File: src/rtl/po2_pkg.sv
// Shared types and helpers for the po2 dot-product datapath.
// Helpers work on 64-bit containers so one definition serves every W/N
// combination; callers cast the result down to their accumulator width.
package po2_pkg;

  // Controller states
  localparam logic [1:0] StWait   = 2'd0;
  localparam logic [1:0] StAccum  = 2'd1;
  localparam logic [1:0] StNarrow = 2'd2;
  localparam logic [1:0] StDone   = 2'd3;

  // Accumulator width: double-width product plus guard bits
  function automatic int unsigned calc_aw(input int unsigned w, input int unsigned g);
    return 2 * w + g;
  endfunction

  // Fraction bits of a single-width element
  function automatic int unsigned calc_frac(input int unsigned w, input int unsigned i);
    return w - i;
  endfunction

  // Sign-extend a pw-bit value held in the low bits of a 64-bit container
  function automatic logic [63:0] sext_product(input logic [63:0] p, input int unsigned pw);
    logic [63:0] r;
    r = p;
    for (int b = 0; b < 64; b++) begin
      if (b >= int'(pw)) r[b] = p[pw-1];
    end
    return r;
  endfunction

  // Sign-extend a single-width bias and move its binary point onto the product's
  function automatic logic [63:0] bias_align(input logic [63:0] b, input int unsigned w,
                                             input int unsigned frac);
    return sext_product(b, w) << frac;
  endfunction

endpackage

File: src/rtl/fxp_narrow_sat.sv
// Combinational narrowing of a wide accumulator back to single-width Q(I).(W-I).
// Drops FRAC low bits (floor) and saturates when the discarded high bits are not
// a pure sign extension of the kept value.
module fxp_narrow_sat #(
  parameter int unsigned AW   = 35,
  parameter int unsigned W    = 16,
  parameter int unsigned FRAC = 12
) (
  input  logic [AW-1:0] acc_i,
  output logic [W-1:0]  val_o,
  output logic          sat_o
);

  localparam int unsigned Hi = W + FRAC - 1;

  logic [AW-Hi-1:0] top_bits;
  assign top_bits = acc_i[AW-1:Hi];

  // Clamp to the extreme of the accumulator's sign when the top bits disagree
  always_comb begin
    sat_o = !((&top_bits) || (~|top_bits));
    val_o = acc_i[Hi:FRAC];
    if (sat_o) begin
      val_o = acc_i[AW-1] ? {1'b1, {(W-1){1'b0}}} : {1'b0, {(W-1){1'b1}}};
    end
  end

endmodule

File: src/rtl/po2_dot_accumulate.sv
// Serial dot-product accumulator behind a bank of N po2 multipliers.
// Waits for all products valid, adds them one per cycle onto the aligned bias,
// then narrows with saturation and holds the result until in_v drops.
// Optional build macro: PO2_DOT_ACCUMULATE_RELU_EN clamps negative results to 0.
module po2_dot_accumulate
  import po2_pkg::*;
#(
  parameter int unsigned W = 16,
  parameter int unsigned I = 4,
  parameter int unsigned N = 4,
  parameter int unsigned G = $clog2(N) + 1
) (
  input  logic           clk,
  input  logic           rst,
  input  logic [N*2*W-1:0] in_prod,
  input  logic [N-1:0]   in_v,
  input  logic [W-1:0]   bias,
  output logic [W-1:0]   out,
  output logic           out_v,
  output logic           ovf,
  output logic           busy
);

  localparam int unsigned AW   = calc_aw(W, G);
  localparam int unsigned FRAC = calc_frac(W, I);
  localparam int unsigned IdxW = (N > 1) ? $clog2(N) : 1;

  logic [1:0]      state_q, state_d;
  logic [IdxW-1:0] idx_q, idx_d;
  logic [AW-1:0]   acc_q, acc_d;
  logic [W-1:0]    out_q, out_d;
  logic            out_v_q, out_v_d;
  logic            ovf_q, ovf_d;

  logic [2*W-1:0]  prod_sel;
  logic [W-1:0]    narrow_val;
  logic            narrow_sat;
  logic [W-1:0]    result;

  assign prod_sel = in_prod[int'(idx_q)*2*W +: 2*W];

  fxp_narrow_sat #(
    .AW   (AW),
    .W    (W),
    .FRAC (FRAC)
  ) u_narrow (
    .acc_i (acc_q),
    .val_o (narrow_val),
    .sat_o (narrow_sat)
  );

  // Optional ReLU on the narrowed value; saturation flag is unaffected
  always_comb begin
`ifdef PO2_DOT_ACCUMULATE_RELU_EN
    result = narrow_val[W-1] ? '0 : narrow_val;
`else
    result = narrow_val;
`endif
  end

  // Controller next-state, accumulator and output register updates
  always_comb begin
    state_d = state_q;
    idx_d   = idx_q;
    acc_d   = acc_q;
    out_d   = out_q;
    out_v_d = out_v_q;
    ovf_d   = ovf_q;
    unique case (state_q)
      StWait: begin
        if (&in_v) begin
          acc_d   = AW'(bias_align(64'(bias), W, FRAC));
          idx_d   = '0;
          state_d = StAccum;
        end
      end
      StAccum: begin
        acc_d = acc_q + AW'(sext_product(64'(prod_sel), 2 * W));
        idx_d = idx_q + 1'b1;
        if (idx_q == IdxW'(N - 1)) state_d = StNarrow;
      end
      StNarrow: begin
        out_d   = result;
        ovf_d   = narrow_sat;
        out_v_d = 1'b1;
        state_d = StDone;
      end
      StDone: begin
        // Re-arm only once every multiplier has released its valid
        if (in_v == '0) begin
          out_v_d = 1'b0;
          ovf_d   = 1'b0;
          state_d = StWait;
        end
      end
      default: state_d = StWait;
    endcase
  end

  // State registers, asynchronous active-high reset
  always_ff @(posedge clk or posedge rst) begin
    if (rst) begin
      state_q <= StWait;
      idx_q   <= '0;
      acc_q   <= '0;
      out_q   <= '0;
      out_v_q <= 1'b0;
      ovf_q   <= 1'b0;
    end else begin
      state_q <= state_d;
      idx_q   <= idx_d;
      acc_q   <= acc_d;
      out_q   <= out_d;
      out_v_q <= out_v_d;
      ovf_q   <= ovf_d;
    end
  end

  assign out   = out_q;
  assign out_v = out_v_q;
  assign ovf   = ovf_q;
  assign busy  = (state_q == StAccum) || (state_q == StNarrow);

endmodule

File: config.mk
export PLATFORM = ihp-sg13g2
export DESIGN_NAME = po2_dot_accumulate
export DESIGN_NICKNAME = d
export VERILOG_FILES = /design/src/rtl/po2_pkg.sv /design/src/rtl/fxp_narrow_sat.sv /design/src/rtl/po2_dot_accumulate.sv
export SDC_FILE = /design/constraint.sdc
export NUM_CORES = 1
export LEC_CHECK = 0
export ABC_AREA = 1
export BUFFER_PORTS_ARGS = -buffer_cell sg13g2_buf_2
export CORE_MARGIN = 25
export CORE_UTILIZATION = 49
export DETAILED_ROUTE_END_ITERATION = 7
export PLACE_DENSITY = 0.77
export SYNTH_ARGS = -nofsm -noshare
export SYNTH_HDL_FRONTEND = slang
export SYNTH_SLANG_ARGS = --single-unit
export TNS_END_PERCENT = 30
File: constraint.sdc
create_clock -name clk -period 2.85 [get_ports clk]
set_clock_uncertainty 0.2 [all_clocks]
set_input_delay 0.4275 -clock clk [delete_from_list [all_inputs] [get_ports clk]]
set_output_delay 0.4275 -clock clk [all_outputs]
set_load 0.1 [all_outputs]
# Yosys cells after proc, flatten, opt, wreduce, memory -nomap -nowiden
# Cells that the tools add are included.
# word_totals
regBits	57
word_cells	43
# op_classes
n_addsub	2
n_eq_ne	7
n_shift	1
muxes	13
reduce_logical	14
# op_table
op	n
$shiftx A128 B8 Y32	1
$pmux W35 S2	1
$add A35 B35 Y35	1
$mux W35	1
$mux W16	2
$mux W2	4
$pmux W2 S4	1
$reduce_and A8 Y1	1
$reduce_or A8 Y1	1
$eq A2 B2 Y1 const B	3
$ne A2 B2 Y1 const B	3
$logic_not A4 Y1	1
$pmux W1 S2	2
$pmux W2 S2	1
$reduce_and A2 Y1	2
$reduce_and A4 Y1	1
$reduce_bool A2 Y1	2
$reduce_and A3 Y1	1
$add A2 B1 Y2 const B	1
$eq A2 B1 Y1 const B	1
$logic_not A1 Y1	2
$logic_not A2 Y1	1
$logic_or A1 B1 Y1	2
$mux W1	1

# Longest topological paths before layout
# Gate-level depths: netlist (run 1).
# depth
ltp_word	5
mapped_depth	45
depth_no_buf	44

# By module
# Synthesis (run 1) repeated with hierarchy kept, for this count alone.
# unflattened
cells_unflattened	746
area_unflattened_um2	8961.1
# modules_own_cells
module	instances	cells_per_inst	area_each_um2	seq_area_each_um2
po2_dot_accumulate	1	689	8413.1	2792.4
fxp_narrow_sat	1	57	547.9	0.0

# Worst setup path before layout (run 1)
# Ideal clock, no wire load.
# synth_timing
kind	input to register
startpoint	in in_prod[32]
endpoint	reg acc_q[33]
setup_ns	0.127
t_arrival_ns	2.653
path_slack_ns	-0.130
path_stages	40
n_path_buf	0
path_cell_list	inv_1 > nand2_1 > nand3_1 > nand2_2 > nand2_2 > o21ai_1 > nand2_2 > nand2_2 > nand2_2 > nand2_2 > nand3_1 > nand2_2 > nand3_1 > a21oi_2 > nand2_2 > nand2_2 > nand2_2 > nand2_2 > (+4 left out) > nand2_2 > nand2_2 > nand2_2 > nand2_2 > nand2_2 > nand2_2 > nand2_2 > nand2_2 > nand2_2 > nand2_2 > nand2_2 > nand2_2 > nand2_2 > nand2_2 > nand2_2 > nand3_1 > nand2_2 > o21ai_1
# synth_between
elab_chain_len	3
# synth_rtl
element	line_no	text
start: declaration	po2_dot_accumulate.sv:15	input logic [N*2*W-1:0] in_prod,
$shiftx A128 B8 Y32	po2_dot_accumulate.sv:40	assign prod_sel = in_prod[int'(idx_q)*2*W +: 2*W];
$add A35 B35 Y35	po2_dot_accumulate.sv:78	acc_d = acc_q + AW'(sext_product(64'(prod_sel), 2 * W));
$pmux W35 S2	po2_dot_accumulate.sv:69	unique case (state_q)
end signal: assignment	po2_dot_accumulate.sv:105	acc_q <= '0;
end signal: assignment	po2_dot_accumulate.sv:112	acc_q <= acc_d;
end: declaration	po2_dot_accumulate.sv:30	logic [AW-1:0] acc_q, acc_d;
# Every way passes these cells.
# A chain may end at the register's enable or synchronous reset.

# Worst setup path after layout (run 1)
# layout_timing
startpoint	reg idx_q[0]
endpoint	reg acc_q[34]
# layout_between
elab_chain_len	3
# layout_rtl
element	line_no	text
start: declaration	po2_dot_accumulate.sv:29	logic [IdxW-1:0] idx_q, idx_d;
start signal: assignment	po2_dot_accumulate.sv:111	idx_q <= idx_d;
$shiftx A128 B8 Y32	po2_dot_accumulate.sv:40	
$add A35 B35 Y35	po2_dot_accumulate.sv:78	
$pmux W35 S2	po2_dot_accumulate.sv:69	
# Every way passes these cells.

==> results of run 1 <==
worst min-delay path, stage by stage, from the launching register on:
cell and delay (ns):
dfrbpq_1 0.18, o21ai_1 0.04, o21ai_1 0.04
per-layer routing:
layer	vias to the layer above	GRT usage (%)	part of all wire, %
Metal1	3032	-	-
Metal2	2573	24.7	54
Metal3	220	14.4	41
Metal4	4	0.174	4.7
Metal5	-	0	0.062
path summary, 6_finish.rpt:
path | start | to | slack, ns | cells past startpoint
max in group asynchronous | rst | acc_q[33]$_DFFE_PP0P_ | 1.64 | 4
hold / removal | ovf$_DFFE_PP0P_ | ovf$_DFFE_PP0P_ | 0.09 | 2
min in group asynchronous | rst | acc_q[16]$_DFFE_PP0P_ | 0.29 | 2
hold reg to reg | ovf$_DFFE_PP0P_ | ovf$_DFFE_PP0P_ | 0.09 | 2
setup / recovery | idx_q[0]$_DFFE_PP0P_ | acc_q[34]$_DFFE_PP0P_ | -0.18 | 43
setup reg to reg | idx_q[0]$_DFFE_PP0P_ | acc_q[34]$_DFFE_PP0P_ | -0.18 | 43
synthesized netlist by cell type, drive strengths merged, types with 3 or more instances:
cell type / count / area share (%)
nor2: 71 / 6.1
buf: 32 / 3.5
nand4: 3 / 0.38
and2: 7 / 0.74
nand2: 131 / 13
inv: 100 / 6.6
a21oi: 85 / 9.1
dfrbpq: 57 / 33
nand3: 23 / 2.4
a221oi: 27 / 4.6
a22oi: 20 / 2.5
nor2b: 16 / 1.8
o21ai: 102 / 11
nand2b: 31 / 3.3
xnor2: 6 / 1.0
nor3: 4 / 0.42
logic make-up after synthesis:
kind of cell / synth area share, %
xor+xnor: 1.35
buf+inv: 10.1
simple gates: 29.1
compound gates: 26.9
flops: 32.5
per-stage QoR:
step / worst slack (ns) / instances / TNS [ns]
2_1_floorplan: -0.130 / 721 / -0.410
3_3_place_gp: -0.174 / 971 / -0.768
3_5_place_dp: -0.290 / 971 / -1.69
4_1_cts: -0.145 / 1001 / -0.505
5_1_grt: -0.445 / 1015 / -3.15
6_report: -0.175 / 1015 / -0.553
flip-flops by register name (all words and copies together) (netlist names):
signal,count
out,16
ovf,1
out_v,1
state_q,2
idx_q,2
acc_q,35
final cells by class:
class / instances / area, um2 / area share (%)
clock inverter: 7 / 38.1 / 0.337
inverter: 100 / 564 / 4.99
clock buffer: 17 / 392 / 3.47
timing repair buffer: 302 / 2550 / 22.6
sequential: 57 / 2800 / 24.7
multi-input combinational: 532 / 4960 / 43.9
repair_timing:
action / 4_1_cts / 5_1_grt
gates resized for setup: 7 / 7
pin swaps: 7 / 9
setup endpoints to repair: 7 / 13
setup buffers: 6 / 14
==> results by group, run 1 <==
Routing
  – WL/cell: 23.7 um
  – Antenna violation net count after detailed routing: 0
  – Initial DRC Count: 500
  – # DRC: 0
  – Vias per inst: 5.74
  – Via Count: 5829
  – Routed wl Metal3: approximately 10000 um
  – Metal2 Wirelength: 12900 um
  – DRT Pass-1 Iters: 4
  – Metal4 WL post-DR: roughly 1100 um
  – Routed Wire Length: about 24000 um

Worst setup path
  – Buf/Inv on CP: 6
  – Max stage delay on crit path: 0.21 ns
  – Crit path top cell by count: nand2_2
  – CP delay by family, top: simple AND/OR/NAND/NOR gates
  – Crit path max fanout: 8
  – Slowest CP cell: dfrbpq_2
  – CP arrival: about 3 ns
  – Crit. End Element: flip-flop
  – Critical Path RT: roughly 2.9 ns
  – CP Launch Type: flip-flop
  – Crit Path Class: reg -> reg

Logic synthesis
  – Avg Cell Area, Syn: between 10 and 15 um2
  – Syn Std Cell Area: 8580 um2
  – Net Count, Synth: roughly 870
  – Ys flop type: dfrbpq_1
  – Synth Register Bits: 57
  – Synth Instances: 721
  – Sequential share of the synthesized area: 32.5%
  – Yosys warns: 1
  – Unique masters post-synth: 30

Timing
  – Final min period: 3.03 ns
  – Worst setup margin: -0.175 ns
  – # setup viols final: 5
  – Worst Tran Pin Value: 0.353 ns
  – Fmax: roughly 330 MHz
  – Final Max Slew Viols: 0
  – Max-fanout violation count: 1
  – Hold slack: between 0.09 and 0.1 ns
  – Rel. slew slack: 85.9%
  – RSZ-0062 raised after global routing: true
  – Final hold vios: 0
  – Fin crit share: 106%

CTS
  – Clock transition at path regs: 0.03 ns
  – CTS buffer count: 17
  – Root buf cell: buf_4
  – Clock sink total: 57
  – Worst skew pair latency: 0.33 ns
  – # hold bufs at CTS: 0
  – CTS tree: built
  – Max Root-Sink Buffers: 2
  – H-Tree Depth: 4

Final layout
  – Final Instance Area: roughly 11000 um2
  – Fill count: 904
  – Share of cells above drive strength 1: 26.4%
  – # diodes: 0
  – Nets: 1160
  – Area Growth Syn to Fin: 31.7%
  – Commonest non-fill, non-tap cell in the layout: buf_2
  – Finished Core Util: 66.9%
  – Most frequent cells in the layout: buf_2, buf_1, inv_1

Global routing
  – Global-route wire length before repair: ~37000 um
  – Initial antenna violation count: 0
  – Total GRT Usage: 9.53%
  – GRT overflow: 0
  – Largest net degree at the start of global routing: 17
  – Vias in the first global route: about 5700

Die
  – # IOs: roughly 170
  – Core area: 16900 um2
  – Row cnt: 34
  – Die span in x: around 180 um
  – Tapcell count: 0
  – Die Y-Extent: approximately 180 um
  – DIE AREA: 33200 um2
  – Starting Density: 50.8%

Placed design
  – GPL Wtd Cong: 0.576
  – Port Buf Inserts: 168
  – Post-detail-place hpwl: 19800 um
  – Post-Place Cell Area: 10700 um2

Run status
  – Failing checks: max-fanout violations, negative setup slack
  – Status: finished, violations left

Flow run
  – Max-cap violations: 0

Worst hold path
  – Worst Hold Class: reg -> reg
Power of run 1 is not shown: default switching activity piles up to over one toggle a cycle in this logic, so the estimate is an artifact.
==> inputs of run 2 (changes only) <==
--- a/config.mk
+++ b/config.mk
@@ -7,6 +7,7 @@
 export LEC_CHECK = 0
 export ABC_AREA = 1
 export BUFFER_PORTS_ARGS = -buffer_cell sg13g2_buf_2
+export CORE_ASPECT_RATIO = 0.75
 export CORE_MARGIN = 25
 export CORE_UTILIZATION = 49
 export DETAILED_ROUTE_END_ITERATION = 7
@@ -14,4 +15,3 @@
 export SYNTH_ARGS = -nofsm -noshare
 export SYNTH_HDL_FRONTEND = slang
 export SYNTH_SLANG_ARGS = --single-unit
-export TNS_END_PERCENT = 30
==> run 2 against run 1 <==
Net effect:
- the flow still finishes with violations (max-fanout violations, negative setup slack)
- sequential cell count unchanged
- highest routed layer unchanged
- register-to-register slack got worse by 0.22 ns
- die area increased by 0.41%
- clock-buffer cell count unchanged
- maximum frequency decreased by 6.9%
- global-route usage increased by 1.9 points
- critical path depth decreased by 1
- worst setup slack got worse by 0.22 ns
==> results by group, run 2 (synthesized netlist as in run 1, its figures left out) <==
CTS
  – Root buf cell: buf_8
  – H-Tree Depth: 4
  – CTS buffer count: 17
  – Max Root-Sink Buffers: 2
  – Clock sink total: 57
  – Clock transition at path regs: 0.03 ns
  – Worst skew pair latency: 0.29 ns
  – CTS tree: built

Global routing
  – GRT overflow: 0
  – Vias in the first global route: 6538
  – Largest net degree at the start of global routing: 17
  – GR Layer Usage Metal3: 15.3%
  – Metal4 Track Usage GR: 0.970%
  – GR Util Metal2: 31.6%
  – Global-route wire length before repair: between 40000 and 50000 um
  – Initial antenna violation count: 0
  – Total GRT Usage: 11.4%
  – GR peak layer: Metal2

Worst hold path
  – Worst Hold Class: reg -> reg
  – Hold EP: out[1]$_DFFE_PP0P_
  – Hold Crit Start: acc_q[13]$_DFFE_PP0P_
  – Hold path depth: 2

Placed design
  – Post-Place Cell Area: between 10000 and 15000 um2
  – GPL Wtd Cong: between 0.5 and 0.6
  – Port Buf Inserts: approximately 170
  – Post-detail-place hpwl: 20500 um

Worst setup path
  – Crit path max fanout: 5
  – CP delay by family, top: simple AND/OR/NAND/NOR gates
  – FF-to-FF setup slack: -0.40 ns
  – Critical Path RT: ~2.8 ns
  – Crit. End Element: flip-flop
  – CP arrival: 3.22 ns
  – Max stage delay on crit path: 0.25 ns
  – Crit path top cell by count: nand2_2
  – Origin of the worst setup path: idx_q[0]$_DFFE_PP0P_
  – Crit Path Class: reg -> reg
  – CP Launch Type: flip-flop
  – R2R cell count: 42
  – Buf/Inv on CP: 3
  – R2R Path End: acc_q[33]$_DFFE_PP0P_
  – Slowest CP cell: dfrbpq_2
  – Launch point of the worst reg-to-reg path: idx_q[0]$_DFFE_PP0P_

Final layout
  – Final Instance Area: 12600 um2
  – Max FFs per register: 35
  – Nets: around 1300
  – Area Growth Syn to Fin: 46.6%
  – # diodes: 0
  – Share of cells above drive strength 1: 25.8%
  – Most frequent cells in the layout: buf_1, buf_2, o21ai_1, inv_1, a21oi_1
  – Commonest non-fill, non-tap cell in the layout: buf_1
  – Biggest register: acc_q

Timing
  – Fmax: 308 MHz
  – Final Max Slew Viols: 0
  – Final hold vios: 0
  – Max-fanout violation count: 1
  – Worst Tran Pin Value: 0.348 ns
  – Fin crit share: 114%
  – Worst setup margin: -0.399 ns
  – # setup viols final: 14
  – Final min period: roughly 3.2 ns
  – Rel. slew slack: 86.1%
  – RSZ-0062 raised after global routing: true

Die
  – Tapcell count: 0
  – DIE AREA: 33400 um2
  – # IOs: between 150 and 200
  – Starting Density: between 50% and 60%
  – Die span in x: 203 um
  – Row cnt: 29
  – Die Y-Extent: about 160 um
  – Core area: 16700 um2

Routing
  – Routed Wire Length: 28700 um
  – Initial DRC Count: 730
  – # DRC: 0
  – Vias per inst: 6.05
  – Antenna violation net count after detailed routing: 0
  – WL/cell: 25.5 um
  – Via Count: 6808
  – DRT Pass-1 Iters: 5

Flow run
  – Max-cap violations: 0

Run status
  – Status: finished, violations left
  – Failing checks: max-fanout violations, negative setup slack
## run 2: area by class of cell
type / instances / area [um2]
flip-flops and latches: 57 / 2800
repair buffers: 413 / 3420
inverters: 100 / 568
clock buffers: 17 / 749
multi-input cells: 532 / 5010
clock inverters: 7 / 38.1
fillers: 763 / 4100
## run 2: worst register-to-register path: cells and delay by family, from the launching register on
family	cells	stage delay [ns]
compound gates	4	0.34
simple gates	35	2.10
buf+inv	3	0.28
flops	1	0.25
## run 2: per-stage QoR
| step | worst slack (ns) | hold slack, ns | instances | TNS (ns) | utilization, % |
|---|---|---|---|---|---|
| after floorplan | -0.124 | 0.0762 | 721 | -0.339 | - |
| after global placement | -0.200 | 0.0766 | 994 | -0.780 | 65.0 |
| after detailed placement | -0.305 | 0.0845 | 994 | -1.69 | 65.0 |
| after CTS | -0.133 | 0.0927 | 1163 | -1.13 | 76.1 |
| after global routing | -0.613 | 0.107 | 1126 | -5.87 | 75.4 |
| final | -0.399 | 0.0918 | 1126 | -2.76 | 75.4 |
## run 2: per-layer routing
| layer | up-vias | wire [um] |
|---|---|---|
| Metal3 | 478 | 10800 |
| Metal2 | 3065 | 14900 |
| Metal4 | 4 | 2950 |
| Metal1 | 3261 | - |
| Metal5 | - | 56 |
## run 2: repair_timing
item	in CTS	in global routing
endpoints found under the setup margin	6	24
pin swaps	3	23
hold buffers	0	0
cloned	0	0
gates resized for setup	8	31
hold endpoints to repair	0	0
setup buffers	153	29
## run 2: worst max-delay path by stage
stage	endpoint	slack (ns)	depth (start not counted)
3_5_place_dp	acc_q[33]$_DFFE_PP0P_	-0.31	40
6_report	acc_q[33]$_DFFE_PP0P_	-0.40	42
2_1_floorplan	acc_q[33]$_DFFE_PP0P_	-0.12	39
5_1_grt	acc_q[33]$_DFFE_PP0P_	-0.61	42
4_1_cts	acc_q[33]$_DFFE_PP0P_	-0.13	41
3_3_place_gp	acc_q[33]$_DFFE_PP0P_	-0.20	39
Power of run 2 is left out for the same reason.
